--- config.mk ---
export PLATFORM = ihp-sg13g2
export DESIGN_NAME = adc_responder
export DESIGN_NICKNAME = d
export VERILOG_FILES = /design/src/rtl/adc_pkg.sv /design/src/rtl/sync_edge_det.sv /design/src/rtl/adc_responder.sv
export SDC_FILE = /design/constraint.sdc
export NUM_CORES = 1
export LEC_CHECK = 0
export BUFFER_PORTS_ARGS = -buffer_cell sg13g2_buf_2
export CORE_MARGIN = 20
export CORE_UTILIZATION = 40
export CTS_CLUSTER_DIAMETER = 50
export DETAILED_ROUTE_END_ITERATION = 10
export MAX_ROUTING_LAYER = Metal4
export PLACE_DENSITY = 0.73
export SLEW_MARGIN = 40
export SYNTH_ARGS = -nofsm -noshare
export SYNTH_HDL_FRONTEND = slang
export SYNTH_HIERARCHICAL = 1
export SYNTH_SLANG_ARGS = --single-unit
--- constraint.sdc ---
create_clock -name iCLK -period 1.2 [get_ports iCLK]
set_input_delay 0 -clock iCLK [delete_from_list [all_inputs] [get_ports iCLK]]
set_output_delay 0 -clock iCLK [all_outputs]
set_load 0.02 [all_outputs]
--- src/rtl/adc_pkg.sv ---
// rtl/adc_pkg.sv - shared widths, config word layout and channel map for the ADC responder
package adc_pkg;

    localparam int CFG_W  = 6;
    localparam int DATA_W = 12;
    localparam int NUM_CH = 8;

    // Config word as shifted in by the initiator, MSB first: {S/D, O/S, S1, S0, UNI, SLP}
    typedef struct packed {
        logic sd;
        logic os;
        logic s1;
        logic s0;
        logic uni;
        logic slp;
    } cfg_t;

    // Single-ended, channel 0, unipolar, awake
    localparam cfg_t CFG_RESET = 6'b100010;

    // Unipolar-to-two's-complement conversion flips the MSB
    localparam logic [DATA_W-1:0] BIPOLAR_FLIP = 12'h800;

    // Frame progress seen from the serial side
    typedef enum logic [1:0] {
        FR_IDLE  = 2'd0,
        FR_SHIFT = 2'd1,
        FR_TAIL  = 2'd2
    } frame_state_t;

    // {O/S,S1,S0} -> channel: even channels when O/S=0, odd when O/S=1,
    // which is a one-bit rotate of the select field
    function automatic logic [2:0] chan_of(input logic [2:0] sel);
        return {sel[1:0], sel[2]};
    endfunction

endpackage

--- src/rtl/sync_edge_det.sv ---
// rtl/sync_edge_det.sv - multi-flop synchronizer with one-cycle rise/fall pulses
module sync_edge_det #(
    parameter int   STAGES    = 2,
    parameter logic RESET_VAL = 1'b0
) (
    input  logic iCLK,
    input  logic iRST,
    input  logic d,
    output logic rise,
    output logic fall
);

    logic [STAGES-1:0] sync_q;
    logic              prev_q;

    // Synchronizer chain plus one history flop for edge detection
    always_ff @(posedge iCLK) begin
        if (iRST) begin
            sync_q <= {STAGES{RESET_VAL}};
            prev_q <= RESET_VAL;
        end else begin
            sync_q[0] <= d;
            for (int i = 1; i < STAGES; i++) begin
                sync_q[i] <= sync_q[i-1];
            end
            prev_q <= sync_q[STAGES-1];
        end
    end

    assign rise = sync_q[STAGES-1] & ~prev_q;
    assign fall = ~sync_q[STAGES-1] & prev_q;

endmodule

--- src/rtl/adc_responder.sv ---
// rtl/adc_responder.sv - SPI-style 8-channel ADC model: config in, 12-bit sample out
module adc_responder
    import adc_pkg::*;
#(
    parameter int CONV_CYCLES = 80,
    parameter int SYNC_STAGES = 2
) (
    input  logic                     iCLK,
    input  logic                     iRST,
    input  logic                     iCS,
    input  logic                     iSCLK,
    input  logic                     iDIN,
    output logic                     oDOUT,
    input  logic [DATA_W*NUM_CH-1:0] iCH_DATA,
    output logic                     oBUSY,
    output logic                     oFRAME_DONE,
    output logic [CFG_W-1:0]         oCFG,
    output logic                     oERR
);

    localparam int         CNT_W    = $clog2(CONV_CYCLES + 1);
    localparam logic [3:0] LAST_BIT = 4'(DATA_W - 1);
    localparam logic [2:0] CFG_FULL = 3'(CFG_W);

    logic cs_rise, cs_fall, sclk_rise, sclk_fall;
    logic [SYNC_STAGES-1:0] din_sync;
    logic din_s;

    frame_state_t state, state_n;
    logic shift_bit;
    logic in_frame, cs_low, fall_valid, rise_valid;

    cfg_t              active_cfg, pend_cfg, eff_cfg;
    logic [2:0]        cfg_cnt;
    logic [2:0]        ch_sel;
    logic [DATA_W-1:0] raw, conv_sample, sample;
    logic [3:0]        bit_idx, bit_idx_m1;
    logic              dout_q, zero_frame, frame_done, err;
    logic [CNT_W-1:0]  conv_cnt;

    sync_edge_det #(.STAGES(SYNC_STAGES), .RESET_VAL(1'b1)) u_cs_sync (
        .iCLK (iCLK),
        .iRST (iRST),
        .d    (iCS),
        .rise (cs_rise),
        .fall (cs_fall)
    );

    sync_edge_det #(.STAGES(SYNC_STAGES), .RESET_VAL(1'b0)) u_sclk_sync (
        .iCLK (iCLK),
        .iRST (iRST),
        .d    (iSCLK),
        .rise (sclk_rise),
        .fall (sclk_fall)
    );

    // DIN only needs to line up with the SCLK edges, so it gets the same depth
    always_ff @(posedge iCLK) begin
        if (iRST) begin
            din_sync <= '0;
        end else begin
            din_sync[0] <= iDIN;
            for (int i = 1; i < SYNC_STAGES; i++) begin
                din_sync[i] <= din_sync[i-1];
            end
        end
    end

    assign din_s = din_sync[SYNC_STAGES-1];

    // The frame state doubles as the synchronized chip-select level;
    // the edge pulses cover the single cycle before the state catches up
    assign in_frame   = (state != FR_IDLE);
    assign cs_low     = (in_frame & ~cs_rise) | cs_fall;
    assign fall_valid = sclk_fall & cs_low;
    assign rise_valid = sclk_rise & cs_low;
    assign bit_idx_m1 = bit_idx - 4'd1;

    // Frame state register
    always_ff @(posedge iCLK) begin
        if (iRST) begin
            state <= FR_IDLE;
        end else begin
            state <= state_n;
        end
    end

    // Frame sequencing: start on CS fall, walk 12 bits on SCLK falls, rest until CS rise
    always_comb begin
        state_n   = state;
        shift_bit = 1'b0;
        if (cs_fall) begin
            state_n = FR_SHIFT;
        end else if (cs_rise) begin
            state_n = FR_IDLE;
        end else if (state == FR_SHIFT && sclk_fall) begin
            if (bit_idx == '0) begin
                state_n = FR_TAIL;
            end else begin
                shift_bit = 1'b1;
            end
        end
    end

    // Conversion result for a start right now, with a complete pending config taking effect first
    always_comb begin
        eff_cfg = (cfg_cnt >= CFG_FULL) ? pend_cfg : active_cfg;
        ch_sel  = chan_of({eff_cfg.os, eff_cfg.s1, eff_cfg.s0});
        raw     = iCH_DATA[ch_sel*DATA_W +: DATA_W];
        if (!eff_cfg.sd || eff_cfg.slp) begin
            conv_sample = '0;
        end else if (eff_cfg.uni) begin
            conv_sample = raw;
        end else begin
            conv_sample = raw ^ BIPOLAR_FLIP;
        end
    end

    // Serial shift-out, config capture, conversion timer and status pulses
    always_ff @(posedge iCLK) begin
        if (iRST) begin
            active_cfg <= CFG_RESET;
            pend_cfg   <= CFG_RESET;
            cfg_cnt    <= '0;
            sample     <= '0;
            bit_idx    <= LAST_BIT;
            dout_q     <= 1'b0;
            zero_frame <= 1'b0;
            conv_cnt   <= '0;
            frame_done <= 1'b0;
            err        <= 1'b0;
        end else begin
            frame_done <= cs_rise;
            err        <= ((sclk_rise | sclk_fall) & ~cs_low) | (cs_fall & oBUSY);

            if (cs_fall) begin
                // A frame opened during a conversion has no valid data to offer
                bit_idx    <= LAST_BIT;
                cfg_cnt    <= '0;
                zero_frame <= oBUSY;
                dout_q     <= ~oBUSY & sample[LAST_BIT];
            end else if (fall_valid) begin
                if (shift_bit) begin
                    bit_idx <= bit_idx_m1;
                    dout_q  <= ~zero_frame & sample[bit_idx_m1];
                end else begin
                    dout_q  <= 1'b0;
                end
            end

            if (rise_valid && cfg_cnt < CFG_FULL) begin
                pend_cfg <= {pend_cfg[CFG_W-2:0], din_s};
                cfg_cnt  <= cfg_cnt + 3'd1;
            end

            if (cs_rise) begin
                active_cfg <= eff_cfg;
                sample     <= conv_sample;
                conv_cnt   <= CNT_W'(CONV_CYCLES);
                dout_q     <= 1'b0;
            end else if (conv_cnt != '0) begin
                conv_cnt <= conv_cnt - CNT_W'(1);
            end
        end
    end

    assign oDOUT       = dout_q & cs_low;
    assign oBUSY       = (conv_cnt != '0);
    assign oFRAME_DONE = frame_done;
    assign oCFG        = active_cfg;
    assign oERR        = err;

endmodule

--- ihp-sg13g2_excerpts/config.mk ---
# Some lines of ihp-sg13g2/config.mk
# The design's config.mk overrides what is set with ?=.
export DONT_USE_CELLS += \
sg13g2_lgcp_1 \
sg13g2_sighold \
sg13g2_slgcp_1 \
sg13g2_dfrbp_2
export MIN_ROUTING_LAYER    ?= Metal2
export MAX_ROUTING_LAYER    ?= Metal5
--- ihp-sg13g2_excerpts/tech.lef ---
# Some lines of ihp-sg13g2/lef/sg13g2_tech.lef
LAYER Metal2
  TYPE ROUTING ;
  DIRECTION VERTICAL ;
  PITCH 0.48 ;
  WIDTH 0.20 ;
END Metal2
LAYER Metal3
  TYPE ROUTING ;
  DIRECTION HORIZONTAL ;
  PITCH 0.42 ;
  WIDTH 0.20 ;
END Metal3
LAYER Metal4
  TYPE ROUTING ;
  DIRECTION VERTICAL ;
  PITCH 0.48 ;
  WIDTH 0.20 ;
END Metal4
LAYER Metal5
  TYPE ROUTING ;
  DIRECTION HORIZONTAL ;
  PITCH 0.42 ;
  WIDTH 0.20 ;
END Metal5
# Some lines of ihp-sg13g2/lef/sg13g2_stdcell.lef
SITE CoreSite
  CLASS CORE ;
  SIZE 0.48 BY 3.78 ;
END CoreSite
--- ihp-sg13g2_excerpts/setRC.tcl ---
# Some lines of ihp-sg13g2/setRC.tcl
# Resistance in kohm and capacitance in pF, per um of wire. Final timing uses extracted values instead.
set_layer_rc -layer Metal2 -resistance 2.53519E-03 -capacitance 1.69121E-04
set_layer_rc -layer Metal3 -resistance 1.54329E-03 -capacitance 1.82832E-04
set_layer_rc -layer Metal4 -resistance 6.31424E-04 -capacitance 1.66454E-04
set_layer_rc -layer Metal5 -resistance 6.84051E-04 -capacitance 8.57431E-05
set_wire_rc -signal -resistance 2.07259E-03 -capacitance 1.73072E-04
set_wire_rc -clock -resistance 2.48603E-03 -capacitance 1.44812E-04
--- ihp-sg13g2_excerpts/cells.lib ---
/* Parts of the Liberty data used for synthesis and timing (excerpt, values as in the source). It
   holds, for a selection of cell families, the type with the most total area after synthesis of the
   first run. It also covers part of the worst setup path after synthesis of the first run. Delay
   tables are given for some arcs of that path. Where several tables fit an arc's edges, the slowest
   sets its delay; tables that set no delay on this path are left out. Other cells, attributes and
   tables are omitted. */
/* ihp-sg13g2/lib/sg13g2_stdcell_typ_1p20V_25C.lib */
library (sg13g2_stdcell_typ_1p20V_25C) {
  delay_model : table_lookup;
  capacitive_load_unit (1,pf);
  leakage_power_unit : "1pW";
  time_unit : "1ns";
  voltage_unit : "1V";
  nom_temperature : 25;
  nom_voltage : 1.2;
  operating_conditions (sg13g2_stdcell_typ_1p20V_25C) {
    process : 1;
    temperature : 25;
    voltage : 1.2;
  }
  lu_table_template (TIMING_DELAY_7x7ds1) {
    variable_1 : input_net_transition;
    variable_2 : total_output_net_capacitance;
  }
  cell (sg13g2_a21o_1) {
    area : 12.7008;
    pin (X) {
      direction : "output";
      function : "((A1*A2)+B1)";
      timing () {
        related_pin : "A2";
        timing_sense : positive_unate;
        timing_type : combinational;
        when : "!B1";
        cell_rise (TIMING_DELAY_7x7ds1) {
          index_1 ("0.0186, 0.0966, 0.174, 0.3294, 0.6408, 1.263, 2.5074");
          index_2 ("0.001, 0.0234, 0.039, 0.0648, 0.108, 0.18, 0.3");
          values ( \
            "0.0846909, 0.155278, 0.199183, 0.271057, 0.390935, 0.59023, 0.922085", \
            "0.117911, 0.188922, 0.232824, 0.304773, 0.424575, 0.62442, 0.95584", \
            "0.142171, 0.214277, 0.258252, 0.330322, 0.450171, 0.649512, 0.981379", \
            "0.17877, 0.252846, 0.296815, 0.3688, 0.488619, 0.687889, 1.01985", \
            "0.232075, 0.311295, 0.355585, 0.427341, 0.546953, 0.74658, 1.07855", \
            "0.304253, 0.394796, 0.439326, 0.510855, 0.629981, 0.829792, 1.16153", \
            "0.400099, 0.509819, 0.556676, 0.629451, 0.749362, 0.949057, 1.28164" \
          );
        }
      }
    }
    pin (A1) {
      direction : "input";
      capacitance : 0.00271758;
      rise_capacitance : 0.00270998;
      fall_capacitance : 0.00272519;
    }
    pin (A2) {
      direction : "input";
      capacitance : 0.00280734;
      rise_capacitance : 0.00285139;
      fall_capacitance : 0.00276328;
    }
    pin (B1) {
      direction : "input";
      capacitance : 0.00263163;
      rise_capacitance : 0.00269596;
      fall_capacitance : 0.00256731;
    }
  }
  cell (sg13g2_a21oi_1) {
    area : 9.072;
    cell_leakage_power : 114.477;
    pin (Y) {
      direction : "output";
      function : "!((A1*A2)+B1)";
    }
    pin (A1) {
      direction : "input";
      capacitance : 0.00301392;
      rise_capacitance : 0.00298592;
      fall_capacitance : 0.00304192;
    }
    pin (A2) {
      direction : "input";
      capacitance : 0.00304949;
      rise_capacitance : 0.00309582;
      fall_capacitance : 0.00300316;
    }
    pin (B1) {
      direction : "input";
      capacitance : 0.00287829;
      rise_capacitance : 0.0029488;
      fall_capacitance : 0.00280779;
    }
  }
  cell (sg13g2_buf_4) {
    area : 14.5152;
    pin (X) {
      direction : "output";
      function : "A";
      timing () {
        related_pin : "A";
        timing_sense : positive_unate;
        timing_type : combinational;
        cell_rise (TIMING_DELAY_7x7ds1) {
          index_1 ("0.0186, 0.0966, 0.174, 0.3294, 0.6408, 1.263, 2.5074");
          index_2 ("0.001, 0.0936, 0.156, 0.2592, 0.432, 0.72, 1.2");
          values ( \
            "0.0708627, 0.146472, 0.190494, 0.262318, 0.382614, 0.582578, 0.915767", \
            "0.112562, 0.189354, 0.233147, 0.305124, 0.425221, 0.625319, 0.958699", \
            "0.142069, 0.221334, 0.264958, 0.336668, 0.456993, 0.657009, 0.989728", \
            "0.186016, 0.270647, 0.313167, 0.384914, 0.504516, 0.704125, 1.03711", \
            "0.250398, 0.343617, 0.387176, 0.458528, 0.576566, 0.774763, 1.10751", \
            "0.343592, 0.452729, 0.497676, 0.567669, 0.685707, 0.882699, 1.21466", \
            "0.476174, 0.609273, 0.659483, 0.731131, 0.84833, 1.04444, 1.3752" \
          );
        }
      }
    }
    pin (A) {
      direction : "input";
      capacitance : 0.00370215;
      rise_capacitance : 0.0038592;
      fall_capacitance : 0.00354511;
    }
  }
  cell (sg13g2_dfrbpq_1) {
    area : 48.9888;
    cell_leakage_power : 510.516;
    pin (Q) {
      direction : "output";
      function : "IQ";
    }
    pin (CLK) {
      direction : "input";
      capacitance : 0.00276968;
      rise_capacitance : 0.00296935;
      fall_capacitance : 0.00253673;
    }
    pin (D) {
      direction : "input";
      capacitance : 0.00141962;
      rise_capacitance : 0.00140953;
      fall_capacitance : 0.00142972;
    }
    pin (RESET_B) {
      direction : "input";
      capacitance : 0.00508666;
      rise_capacitance : 0.00509659;
      fall_capacitance : 0.00507838;
    }
    ff (IQ,IQN) {
      clear : "RESET_B'";
      clocked_on : "CLK";
      next_state : "D";
    }
  }
  cell (sg13g2_inv_1) {
    area : 5.4432;
    cell_leakage_power : 63.0032;
    pin (Y) {
      direction : "output";
      function : "!(A)";
    }
    pin (A) {
      direction : "input";
      capacitance : 0.00286745;
      rise_capacitance : 0.0029192;
      fall_capacitance : 0.00281571;
    }
  }
  cell (sg13g2_mux2_1) {
    area : 18.144;
    cell_leakage_power : 246.339;
    pin (X) {
      direction : "output";
      function : "(!S*A0)+(S*A1)";
      timing () {
        related_pin : "S";
        timing_sense : positive_unate;
        timing_type : combinational;
        when : "(!A0 * A1)";
        cell_fall (TIMING_DELAY_7x7ds1) {
          index_1 ("0.0186, 0.0966, 0.174, 0.3294, 0.6408, 1.263, 2.5074");
          index_2 ("0.001, 0.0234, 0.039, 0.0648, 0.108, 0.18, 0.3");
          values ( \
            "0.108231, 0.174103, 0.210186, 0.268315, 0.364718, 0.52482, 0.791297", \
            "0.13872, 0.20482, 0.241274, 0.299409, 0.395742, 0.555853, 0.822246", \
            "0.160688, 0.228133, 0.264794, 0.323126, 0.419581, 0.579726, 0.846489", \
            "0.194421, 0.265247, 0.302119, 0.360774, 0.4575, 0.617735, 0.884337", \
            "0.242293, 0.319649, 0.357619, 0.416473, 0.513441, 0.673999, 0.940927", \
            "0.305747, 0.394415, 0.434667, 0.494957, 0.591891, 0.752426, 1.01931", \
            "0.392534, 0.498699, 0.543199, 0.606752, 0.705641, 0.86717, 1.13446" \
          );
        }
      }
      timing () {
        related_pin : "S";
        timing_sense : negative_unate;
        timing_type : combinational;
        when : "(A0 * !A1)";
        cell_fall (TIMING_DELAY_7x7ds1) {
          index_1 ("0.0186, 0.0966, 0.174, 0.3294, 0.6408, 1.263, 2.5074");
          index_2 ("0.001, 0.0234, 0.039, 0.0648, 0.108, 0.18, 0.3");
          values ( \
            "0.138607, 0.204684, 0.240811, 0.299048, 0.395457, 0.555442, 0.821987", \
            "0.171992, 0.237997, 0.274246, 0.332492, 0.428918, 0.58914, 0.855724", \
            "0.193266, 0.259153, 0.295551, 0.353757, 0.450214, 0.610351, 0.876965", \
            "0.223782, 0.289763, 0.326061, 0.384371, 0.480781, 0.640974, 0.90745", \
            "0.268417, 0.334422, 0.370815, 0.429111, 0.525507, 0.685743, 0.952196", \
            "0.330238, 0.396961, 0.433315, 0.491585, 0.588106, 0.748273, 1.01484", \
            "0.412935, 0.481315, 0.517845, 0.576458, 0.672935, 0.833431, 1.0999" \
          );
        }
      }
    }
    pin (A0) {
      direction : "input";
      capacitance : 0.00278055;
      rise_capacitance : 0.00282301;
      fall_capacitance : 0.00273808;
    }
    pin (A1) {
      direction : "input";
      capacitance : 0.00288461;
      rise_capacitance : 0.0029269;
      fall_capacitance : 0.00284232;
    }
    pin (S) {
      direction : "input";
      capacitance : 0.00505031;
      rise_capacitance : 0.00509659;
      fall_capacitance : 0.00500403;
    }
  }
}
* Use of the excerpt's cells after synthesis of the first run
Instances and area:
- dfrbpq_1 | count 52, area of all instances 2547.4 µm²
- mux2_1 | count 43, area of all instances 780.2 µm²
- a21oi_1 | count 56, area of all instances 508.0 µm²
- inv_1 | count 73, area of all instances 397.4 µm²
- a21o_1 | count 15, area of all instances 190.5 µm²
- buf_4 | count 2, area of all instances 29.0 µm²
- types not in the excerpt (24) | count 270, area of all instances 2559.9 µm²
- all cells | count 511, area of all instances 7012.5 µm²

* Slew, load and delay along the worst setup path after synthesis of the first run
Ideal clock, no wire load.
Start of the path: path type reg2reg, clock arrival at the launching flip-flop 0.0000 ns
Arcs:
- dfrbpq_1 | pins CLK to Q, transitions rise to rise, slew at the input 0.0000 ns, load capacitance 0.0139 pF, arc delay 0.1848 ns, arrival at the output 0.1848 ns
- and2_1 | pins A to X, transitions rise to rise, slew at the input 0.0666 ns, load capacitance 0.0039 pF, arc delay 0.0950 ns, arrival at the output 0.2797 ns
- buf_4 | pins A to X, transitions rise to rise, slew at the input 0.0312 ns, load capacitance 0.0238 pF, arc delay 0.0963 ns, arrival at the output 0.3761 ns
- mux2_1 | pins S to X, transitions rise to fall, slew at the input 0.0413 ns, load capacitance 0.0084 pF, arc delay 0.1702 ns, arrival at the output 0.5463 ns
- buf_8 | pins A to X, transitions fall to fall, slew at the input 0.0517 ns, load capacitance 0.0488 pF, arc delay 0.0958 ns, arrival at the output 0.6420 ns
- buf_16 | pins A to X, transitions fall to fall, slew at the input 0.0346 ns, load capacitance 0.0500 pF, arc delay 0.0795 ns, arrival at the output 0.7215 ns
- mux2_1 | pins S to X, transitions fall to fall, slew at the input 0.0258 ns, load capacitance 0.0030 pF, arc delay 0.1168 ns, arrival at the output 0.8383 ns
- a221oi_1 | pins A2 to Y, transitions fall to rise, slew at the input 0.0349 ns, load capacitance 0.0028 pF, arc delay 0.1415 ns, arrival at the output 0.9798 ns
- a21o_1 | pins A2 to X, transitions rise to rise, slew at the input 0.1089 ns, load capacitance 0.0014 pF, arc delay 0.1231 ns, arrival at the output 1.1028 ns
At the end point: data arrival time 1.1028 ns, required time 1.0832 ns, path slack -0.0197 ns

==> impl_metrics.env, run 1 <==
export IMPL_power_density_nw_per_um2=408
export IMPL_grt_setup_unrepaired="yes"
export IMPL_ys_warn_count=5
export IMPL_critPathMaxFanout=8
export IMPL_metal3WireLength_um=6380
export IMPL_hold_viol=0
export IMPL_rrSetupSlack_ps=-40
export IMPL_drive_gt1_frac=0.238
export IMPL_seq_area_frac_synth=0.363
export IMPL_numCtsBuffers=9
export IMPL_worstMarginPinSlew_ps=230
export IMPL_die_w_um=172
export IMPL_synth_most_common_cell="inv_1"
export IMPL_pre_cts_ws_ps=-108
export IMPL_coreArea_sq_um=17000
export IMPL_clock_sinks=52
export IMPL_nNetsFinal=825
export IMPL_synth_area_sq_um=7010
export IMPL_drt_initial_drc_count=195
export IMPL_via_per_inst=5.38
export IMPL_endpoint="sample[1]"
export IMPL_crit_required_ps=1320
export IMPL_drv_slew=0
export IMPL_yosysTopAreaCell="dfrbpq_1"
export IMPL_initial_core_util=0.413
export IMPL_ys_types=30
export IMPL_report_power_total_mw=3.72
export IMPL_drtAntennaViolNets=0
export IMPL_hpwl_um=13900
export IMPL_die_h_um=172
export IMPL_rows=34
export IMPL_insertion_delay_ps=230
export IMPL_grtUsageTotal=0.107
export IMPL_drv_fanout=0
export IMPL_cts_tree="done"
export IMPL_ys_top_cells_by_area="dfrbpq_1, mux2_1, a21oi_1, inv_1, nand2_1"
export IMPL_avgSynthCellArea_sq_um=13.7
export IMPL_grt_pass1_wl_um=25600
export IMPL_rr_endpoint="sample[1]"
export IMPL_post_route_min_period_ps=1240
export IMPL_synth_ff_type="dfrbpq_1"
export IMPL_synth_commonest_cells="inv_1, a21oi_1, dfrbpq_1, nand2_1, mux2_1"
export IMPL_fp_dieArea_sq_um=29700
export IMPL_path_class="reg2reg"
export IMPL_pin_count=111
export IMPL_finalCritPeriodShare=1.03
export IMPL_violations="setup timing"
export IMPL_holdWs_ps=131
export IMPL_r2r_start="cfg_cnt[1]"
export IMPL_p_leak_nw=536
export IMPL_grt_start_max_net_pins=9
export IMPL_cts_buffer_depth=2
export IMPL_ir_drop_uv=4520
export IMPL_antenna_found_initial=0
export IMPL_synth_cells=511
export IMPL_start_kind="flip-flop"
export IMPL_clk_pin_slew_worst_paths_ps=50
export IMPL_arrival_ps=1350
export IMPL_drc=0
export IMPL_hp_class="in2reg"
export IMPL_io_buffers=110
export IMPL_n_tap_cell=0
export IMPL_cts_root_buf="buf_4"
export IMPL_diodes=0
export IMPL_maxCapViolCount=0
export IMPL_clock_skew_ps=6.79
export IMPL_vias=3905
export IMPL_wl_metal4_um=774
export IMPL_drtPass1Iterations=5
export IMPL_synth_seq_cells=52
export IMPL_min_from="iCH_DATA[50]"
export IMPL_area_delta_synth_final_pct=29.8
export IMPL_fin_util=0.536
export IMPL_synth_top_cell_area_share=0.363
export IMPL_status="complete, but fails checks"
export IMPL_r2r_cells=7
export IMPL_wl_per_cell_um=22.9
export IMPL_wl_metal2_um=9500
export IMPL_fin_setup_tns_ps=-138
export IMPL_grt_pass1_vias=4050
export IMPL_endpoint_kind="flip-flop"
export IMPL_grt_ovfl_total=0
export IMPL_htree_levels=3
export IMPL_relSlewSlack=0.908
export IMPL_setup_ws_ps=-36.2
export IMPL_detail_route_wirelength_um=16700
export IMPL_fmax_mhz=809
export IMPL_startpoint="cfg_cnt[1]"
export IMPL_setup_viol=7
export IMPL_place_gp_congestion=0.734
[final cells by class]
cell class | count | area [sq um]
inverter | 73 | 399
clock buffer | 9 | 131
fill | 1001 | 7860
sequential | 52 | 2550
timing repair buffer | 190 | 1870
clock inverter | 4 | 21.8
multi-input combinational | 346 | 3750
tie | 52 | 377
[timing repair]
action                                  4_1_cts  5_1_grt
pin swaps                                    12       13
resized for setup                            16       23
endpoints found under the setup margin       13       21
hold buffers                                  4        0
setup buffers                                 3        6
hold endpoints to repair                      6        0
[sequential cells by signal, indices dropped and copies added (netlist names)]
signal,flops
bit_idx,4
cfg_cnt,3
conv_cnt,7
din_sync,2
dout_q,1
oCFG,6
oERR,1
oFRAME_DONE,1
pend_cfg,6
sample,12
state,2
u_cs_sync/prev_q,1
u_cs_sync/sync_q,2
u_sclk_sync/prev_q,1
u_sclk_sync/sync_q,2
zero_frame,1
[how the worst min path moves through the flow]
stage                            endpoint  cells past startpoint
finish                          sample[2]                      5
global route                    sample[6]                      5
CTS                             sample[5]                      5
detailed placement            din_sync[0]                      2
global placement    u_sclk_sync/sync_q[0]                      2
floorplan              u_sclk_sync/prev_q                      1
[through the flow]
| stage | instance area (sq um) | instances |
|---|---|---|
| after detailed placement | 8600 | 700 |
| final | 9100 | 726 |
| after CTS | 8920 | 720 |
| after global placement | 8600 | 700 |
| after floorplan | 7370 | 560 |
| after global routing | 9100 | 726 |
[worst max-delay path, stage by stage, from the launching register on]
cell      delay, ps
dfrbpq_2        200
and2_1          100
mux2_2          230
buf_8           110
buf_4            80
mux2_1          120
a221oi_1        140
a21o_1          150
[layer usage]
layer   part of all wire  up-vias  global-route usage
Metal5                 0        -                   -
Metal4             0.046        0             0.00420
Metal3              0.38      130               0.106
Metal2              0.57     1664               0.210
Metal1                 -     2111                   -
[power by group]
group	switching, mW	internal, mW
combinational	0.286	0.296
sequential	0.0451	2.41
clock	0.389	0.287
total	0.720	3.00
[placed cells by master, fill, tap and decap left out, types with 4 or more instances in the layout]
master	Yosys	routed
dlygate4sd3_1	0	4
nand2b_1	33	32
a221oi_1	12	12
buf_8	2	12
or4_1	4	4
nor2b_2	3	5
nor2b_1	13	11
nand3b_1	7	7
buf_1	24	45
buf_2	8	124
buf_4	2	14
o21ai_1	18	18
nand2_1	51	49
mux2_1	43	41
or2_1	13	13
nand3_1	14	14
a21oi_1	56	53
nor2_1	15	13
and2_1	14	14
tiehi	3	52
inv_1	73	76
dfrbpq_1	52	49
nor3_1	22	19
a21o_1	15	15
a22oi_1	5	5
[cells by family (layout without fill, tap and decap cells)]
kind of cell	count (synthesis)	after routing	synth area share
AND/OR/NAND/NOR	195	195	0.247
AO/OA/AOI/OAI	106	106	0.155
flip-flops	52	52	0.363
multiplexers	45	45	0.122
buffers and inverters	110	276	0.109
other	3	52	0.00310
Power figures use the tool's default switching activity.
==> inputs of run 2 (changes only) <==
--- a/config.mk
+++ b/config.mk
@@ -11,7 +11,7 @@
 export CTS_CLUSTER_DIAMETER = 50
 export DETAILED_ROUTE_END_ITERATION = 10
 export MAX_ROUTING_LAYER = Metal4
-export PLACE_DENSITY = 0.73
+export PLACE_DENSITY_LB_ADDON = 0.15
 export SLEW_MARGIN = 40
 export SYNTH_ARGS = -nofsm -noshare
 export SYNTH_HDL_FRONTEND = slang
==> impl_metrics.env, run 2 (same netlist as run 1, synthesis figures left out) <==
export IMPL_grt_ovfl_total=0
export IMPL_maxCapViolCount=0
export IMPL_numCtsBuffers=9
export IMPL_hold_viol=0
export IMPL_fmax_mhz=782
export IMPL_largest_reg_flops=12
export IMPL_finalCritPeriodShare=1.07
export IMPL_drt_initial_drc_count=204
export IMPL_hp_class="in2reg"
export IMPL_grt_pass1_wl_um=24900
export IMPL_cts_tree="done"
export IMPL_holdWs_ps=130
export IMPL_hpwl_um=13600
export IMPL_clock_sinks=52
export IMPL_critPathMaxFanout=5
export IMPL_drtPass1Iterations=4
export IMPL_nFillCells=1019
export IMPL_diodes=0
export IMPL_violations="setup timing"
export IMPL_pre_cts_ws_ps=-124
export IMPL_drv_fanout=0
export IMPL_antenna_found_initial=0
export IMPL_n_tap_cell=0
export IMPL_post_route_min_period_ps=1280
export IMPL_setup_viol=12
export IMPL_layout_common_cells="buf_2, inv_1, a21oi_1"
export IMPL_drv_slew=0
export IMPL_fp_dieArea_sq_um=29700
export IMPL_crit_required_ps=1320
export IMPL_wl_metal2_um=9470
export IMPL_initial_core_util=0.413
export IMPL_io_buffers=110
export IMPL_pin_count=111
export IMPL_metal3WireLength_um=6380
export IMPL_cts_root_buf="buf_4"
export IMPL_htree_levels=3
export IMPL_relSlewSlack=0.886
export IMPL_top_register="sample"
export IMPL_cts_buffer_depth=2
export IMPL_via_per_inst=5.15
export IMPL_crit_chain="and2_2 > mux2_2 > buf_8 > buf_8 > mux2_1 > a221oi_1 > a21o_1"
export IMPL_drtAntennaViolNets=0
export IMPL_grt_start_max_net_pins=9
export IMPL_top_layer="Metal4"
export IMPL_coreArea_sq_um=17000
export IMPL_worstMarginPinSlew_ps=286
export IMPL_power_density_nw_per_um2=407
export IMPL_setup_ws_ps=-78.8
export IMPL_insertion_delay_ps=240
export IMPL_area_delta_synth_final_pct=30.0
export IMPL_p_leak_nw=529
export IMPL_grt_setup_unrepaired="yes"
export IMPL_clk_pin_slew_worst_paths_ps=50
export IMPL_largestRegisters="sample x12, conv_cnt x7"
export IMPL_ir_drop_uv=5700
export IMPL_multi_input_area_sq_um=3730
export IMPL_drc=0
export IMPL_drive_gt1_frac=0.237
export IMPL_die_w_um=172
export IMPL_arrival_ps=1400
export IMPL_endpoint_kind="flip-flop"
export IMPL_grtUsageTotal=0.104
export IMPL_start_kind="flip-flop"
export IMPL_nNetsFinal=829
export IMPL_crit_top_cell="buf_8"
export IMPL_die_h_um=172
export IMPL_wl_metal4_um=335
export IMPL_worst_path_largest_cell_delay_ps=220
export IMPL_vias=3777
export IMPL_rows=34
export IMPL_ff_latch_area_sq_um=2550
export IMPL_grt_pass1_vias=3917
export IMPL_detail_route_wirelength_um=16200
export IMPL_critical_path_slowest_cell="mux2_2"
export IMPL_path_class="reg2reg"
export IMPL_place_gp_congestion=0.662
export IMPL_clock_skew_ps=6.34
export IMPL_status="complete, but fails checks"
export IMPL_final_common_cell="buf_2"
export IMPL_wl_per_cell_um=22.1
==> run 2: cell types whose count changed in the layout (fill, tap and decap cells not counted), sizes merged <==
cell	previous run	this run
buf	195	202
==> run 2: report_power, final <==
| group | internal, mW | switching (mW) | total [mW] |
|---|---|---|---|
| clock | 0.315 | 0.385 | 0.700 |
| combinational | 0.276 | 0.274 | 0.550 |
| sequential | 2.41 | 0.0473 | 2.46 |
| total | 3.00 | 0.707 | 3.71 |
==> run 2: layer usage <==
| metal | GRT usage | vias up |
|---|---|---|
| Metal5 | - | - |
| Metal4 | 0 | 0 |
| Metal3 | 0.104 | 57 |
| Metal2 | 0.207 | 1606 |
| Metal1 | - | 2114 |
==> run 2: final cells by class <==
class                   count  share of cell area
multi-input cells         346               0.409
clock inverters             4             0.00239
clock buffers              12              0.0167
flip-flops and latches     52               0.280
inverters                  73              0.0438
repair buffers            194               0.207
tie cells                  52              0.0414
==> run 2: final timing paths <==
check	end	start	slack (ps)	depth (start not counted)
setup reg to reg	sample[8]	cfg_cnt[1]	-80	7
hold / removal	sample[4]	iCH_DATA[52]	130	5
setup / recovery	sample[8]	cfg_cnt[1]	-80	7
hold reg to reg	u_sclk_sync/sync_q[1]	u_sclk_sync/sync_q[0]	250	1
==> run 2: what timing repair did <==
item / in CTS / in global routing
gates resized for setup: 17 / 14
setup buffers: 7 / 2
setup endpoints to repair: 13 / 22
cloned: 0 / 0
endpoints found under the hold margin: 6 / 0
hold buffers: 4 / 0
pin swaps: 12 / 9
==> run 2: metrics by stage <==
stage	cell area [sq um]	power (mW)	TNS, ps	cells	util
final	9120	3.71	-635	733	0.537
after global routing	9120	3.87	-1370	733	0.537
after CTS	9040	3.73	-500	731	0.533
after detailed placement	8650	3.02	-1050	704	0.510
after global placement	8650	3.01	-846	704	0.510
after floorplan	7370	2.80	0	560	-
==> run 2: worst max-delay path, delay by kind of cell, from the launching register on <==
family	cells	cell delay, ps
AO/OA/AOI/OAI	2	340
AND/OR/NAND/NOR	1	110
flip-flops	1	190
buffers and inverters	2	180
multiplexers	2	350
==> inputs of run 3 (changes only) <==
--- a/config.mk
+++ b/config.mk
@@ -11,7 +11,8 @@
 export CTS_CLUSTER_DIAMETER = 50
 export DETAILED_ROUTE_END_ITERATION = 10
 export MAX_ROUTING_LAYER = Metal4
-export PLACE_DENSITY_LB_ADDON = 0.15
+export PLACE_DENSITY = 0.62
+export REMOVE_ABC_BUFFERS = 1
 export SLEW_MARGIN = 40
 export SYNTH_ARGS = -nofsm -noshare
 export SYNTH_HDL_FRONTEND = slang
==> impl_metrics.env, run 3 (same netlist as run 1, synthesis figures left out) <==
export IMPL_drive_gt1_frac=0.224
export IMPL_largest_reg_flops=12
export IMPL_post_route_min_period_ps=1200
export IMPL_endpoint_kind="flip-flop"
export IMPL_ir_drop_uv=9320
export IMPL_grt_setup_unrepaired="yes"
export IMPL_path_class="reg2reg"
export IMPL_drv_fanout=0
export IMPL_drc=0
export IMPL_hpwl_um=13800
export IMPL_hp_class="in2reg"
export IMPL_setup_viol=0
export IMPL_clock_skew_ps=9.99
export IMPL_htree_levels=3
export IMPL_finalCritPeriodShare=0.997
export IMPL_nNetsFinal=826
export IMPL_fmax_mhz=836
export IMPL_die_h_um=172
export IMPL_relSlewSlack=0.894
export IMPL_p_leak_nw=533
export IMPL_clock_sinks=52
export IMPL_detail_route_wirelength_um=16700
export IMPL_crit_chain="and2_1 > mux2_2 > buf_8 > buf_2 > mux2_1 > a221oi_1 > a21o_1"
export IMPL_cp_num_buf_inv=2
export IMPL_grt_start_max_net_pins=9
export IMPL_crit_required_ps=1330
export IMPL_largestRegisters="sample x12, conv_cnt x7"
export IMPL_layout_common_cells="buf_2, inv_1, a21oi_1"
export IMPL_placedCellCount=706
export IMPL_arrival_ps=1320
export IMPL_die_w_um=172
export IMPL_area_delta_synth_final_pct=28.5
export IMPL_antenna_found_initial=0
export IMPL_rows=34
export IMPL_worstMarginPinSlew_ps=266
export IMPL_power_density_nw_per_um2=408
export IMPL_fin_cells=727
export IMPL_critPathMaxFanout=6
export IMPL_final_common_cell="buf_2"
export IMPL_n_tap_cell=0
export IMPL_pin_count=111
export IMPL_wl_per_cell_um=22.9
export IMPL_critPathTopFamily="multiplexers"
export IMPL_cts_buffer_depth=2
export IMPL_clk_pin_slew_worst_paths_ps=60
export IMPL_vias=3845
export IMPL_wl_metal4_um=414
export IMPL_diodes=0
export IMPL_drv_slew=0
export IMPL_start_kind="flip-flop"
export IMPL_io_buffers=110
export IMPL_cts_tree="done"
export IMPL_via_per_inst=5.29
export IMPL_drtPass1Iterations=4
export IMPL_drtAntennaViolNets=0
export IMPL_hold_viol=0
export IMPL_grt_pass1_wl_um=26100
export IMPL_numCtsBuffers=9
export IMPL_metal3WireLength_um=6310
export IMPL_critical_path_slowest_cell="mux2_2"
export IMPL_insertion_delay_ps=240
export IMPL_place_gp_congestion=0.676
export IMPL_report_power_total_mw=3.68
export IMPL_wl_metal2_um=9950
export IMPL_grt_pass1_vias=3978
export IMPL_worst_path_largest_cell_delay_ps=200
export IMPL_fp_dieArea_sq_um=29700
export IMPL_maxCapViolCount=0
export IMPL_cts_root_buf="buf_4"
export IMPL_nFillCells=1026
export IMPL_coreArea_sq_um=17000
export IMPL_grt_ovfl_total=0
export IMPL_grtUsageTotal=0.108
export IMPL_top_layer="Metal4"
export IMPL_initial_core_util=0.413
export IMPL_status="completed"
export IMPL_top_register="sample"
export IMPL_drt_initial_drc_count=238
==> run 3: layer usage <==
layer / GRT usage / vias up
Metal4: 0.00264 / 0
Metal3: 0.104 / 71
Metal5: - / -
Metal2: 0.217 / 1670
Metal1: - / 2104
==> run 3: final cells by class <==
class,count,area [sq um],share of cell area
clock inverter,4,21.8,0.00242
multi-input combinational,346,3720,0.413
sequential,52,2550,0.283
clock buffer,9,131,0.0145
timing repair buffer,191,1810,0.201
inverter,73,399,0.0443
tie,52,377,0.0419
==> run 3: worst reg2reg max path: stages (launching register included) <==
cell and delay (ps):
dfrbpq_1 190, and2_1 100, mux2_2 200, buf_8 90
buf_2 90, mux2_1 130, a221oi_1 150, a21o_1 130
==> run 3: final timing paths <==
kind	slack (ps)	from	cells past startpoint	end
max	4	cfg_cnt[2]	7	sample[8]
min	130	iCH_DATA[81]	5	sample[9]
max reg2reg	4	cfg_cnt[2]	7	sample[8]
min reg2reg	260	u_sclk_sync/sync_q[0]	1	u_sclk_sync/sync_q[1]
==> run 3: metrics by stage <==
step / utilization / setup TNS [ps] / cell area, sq um / setup WS (ps) / hold slack, ps
floorplan: - / -7140 / 7000 / -625 / 50.4
global placement: 0.509 / -432 / 8640 / -55.0 / 153
detailed placement: 0.509 / -1010 / 8640 / -121 / 156
CTS: 0.528 / 0 / 8960 / 0.725 / 112
global route: 0.531 / -538 / 9010 / -66.8 / 113
finish: 0.531 / 0 / 9010 / 4.17 / 127
==> run 3: what timing repair did <==
action                                 in CTS  in global routing
endpoints found under the hold margin       4                  0
setup buffers                               2                  1
cloned                                      0                  0
setup endpoints to repair                  17                 22
gates resized for setup                    16                 11
hold buffers                                5                  0
pin swaps                                  10                 14
==> run 3: power breakdown <==
part           internal, mW  switching (mW)  total, mW
registers              2.41          0.0452       2.46
logic                 0.277           0.274      0.551
clock network         0.287           0.383      0.671
total                  2.97           0.702       3.68
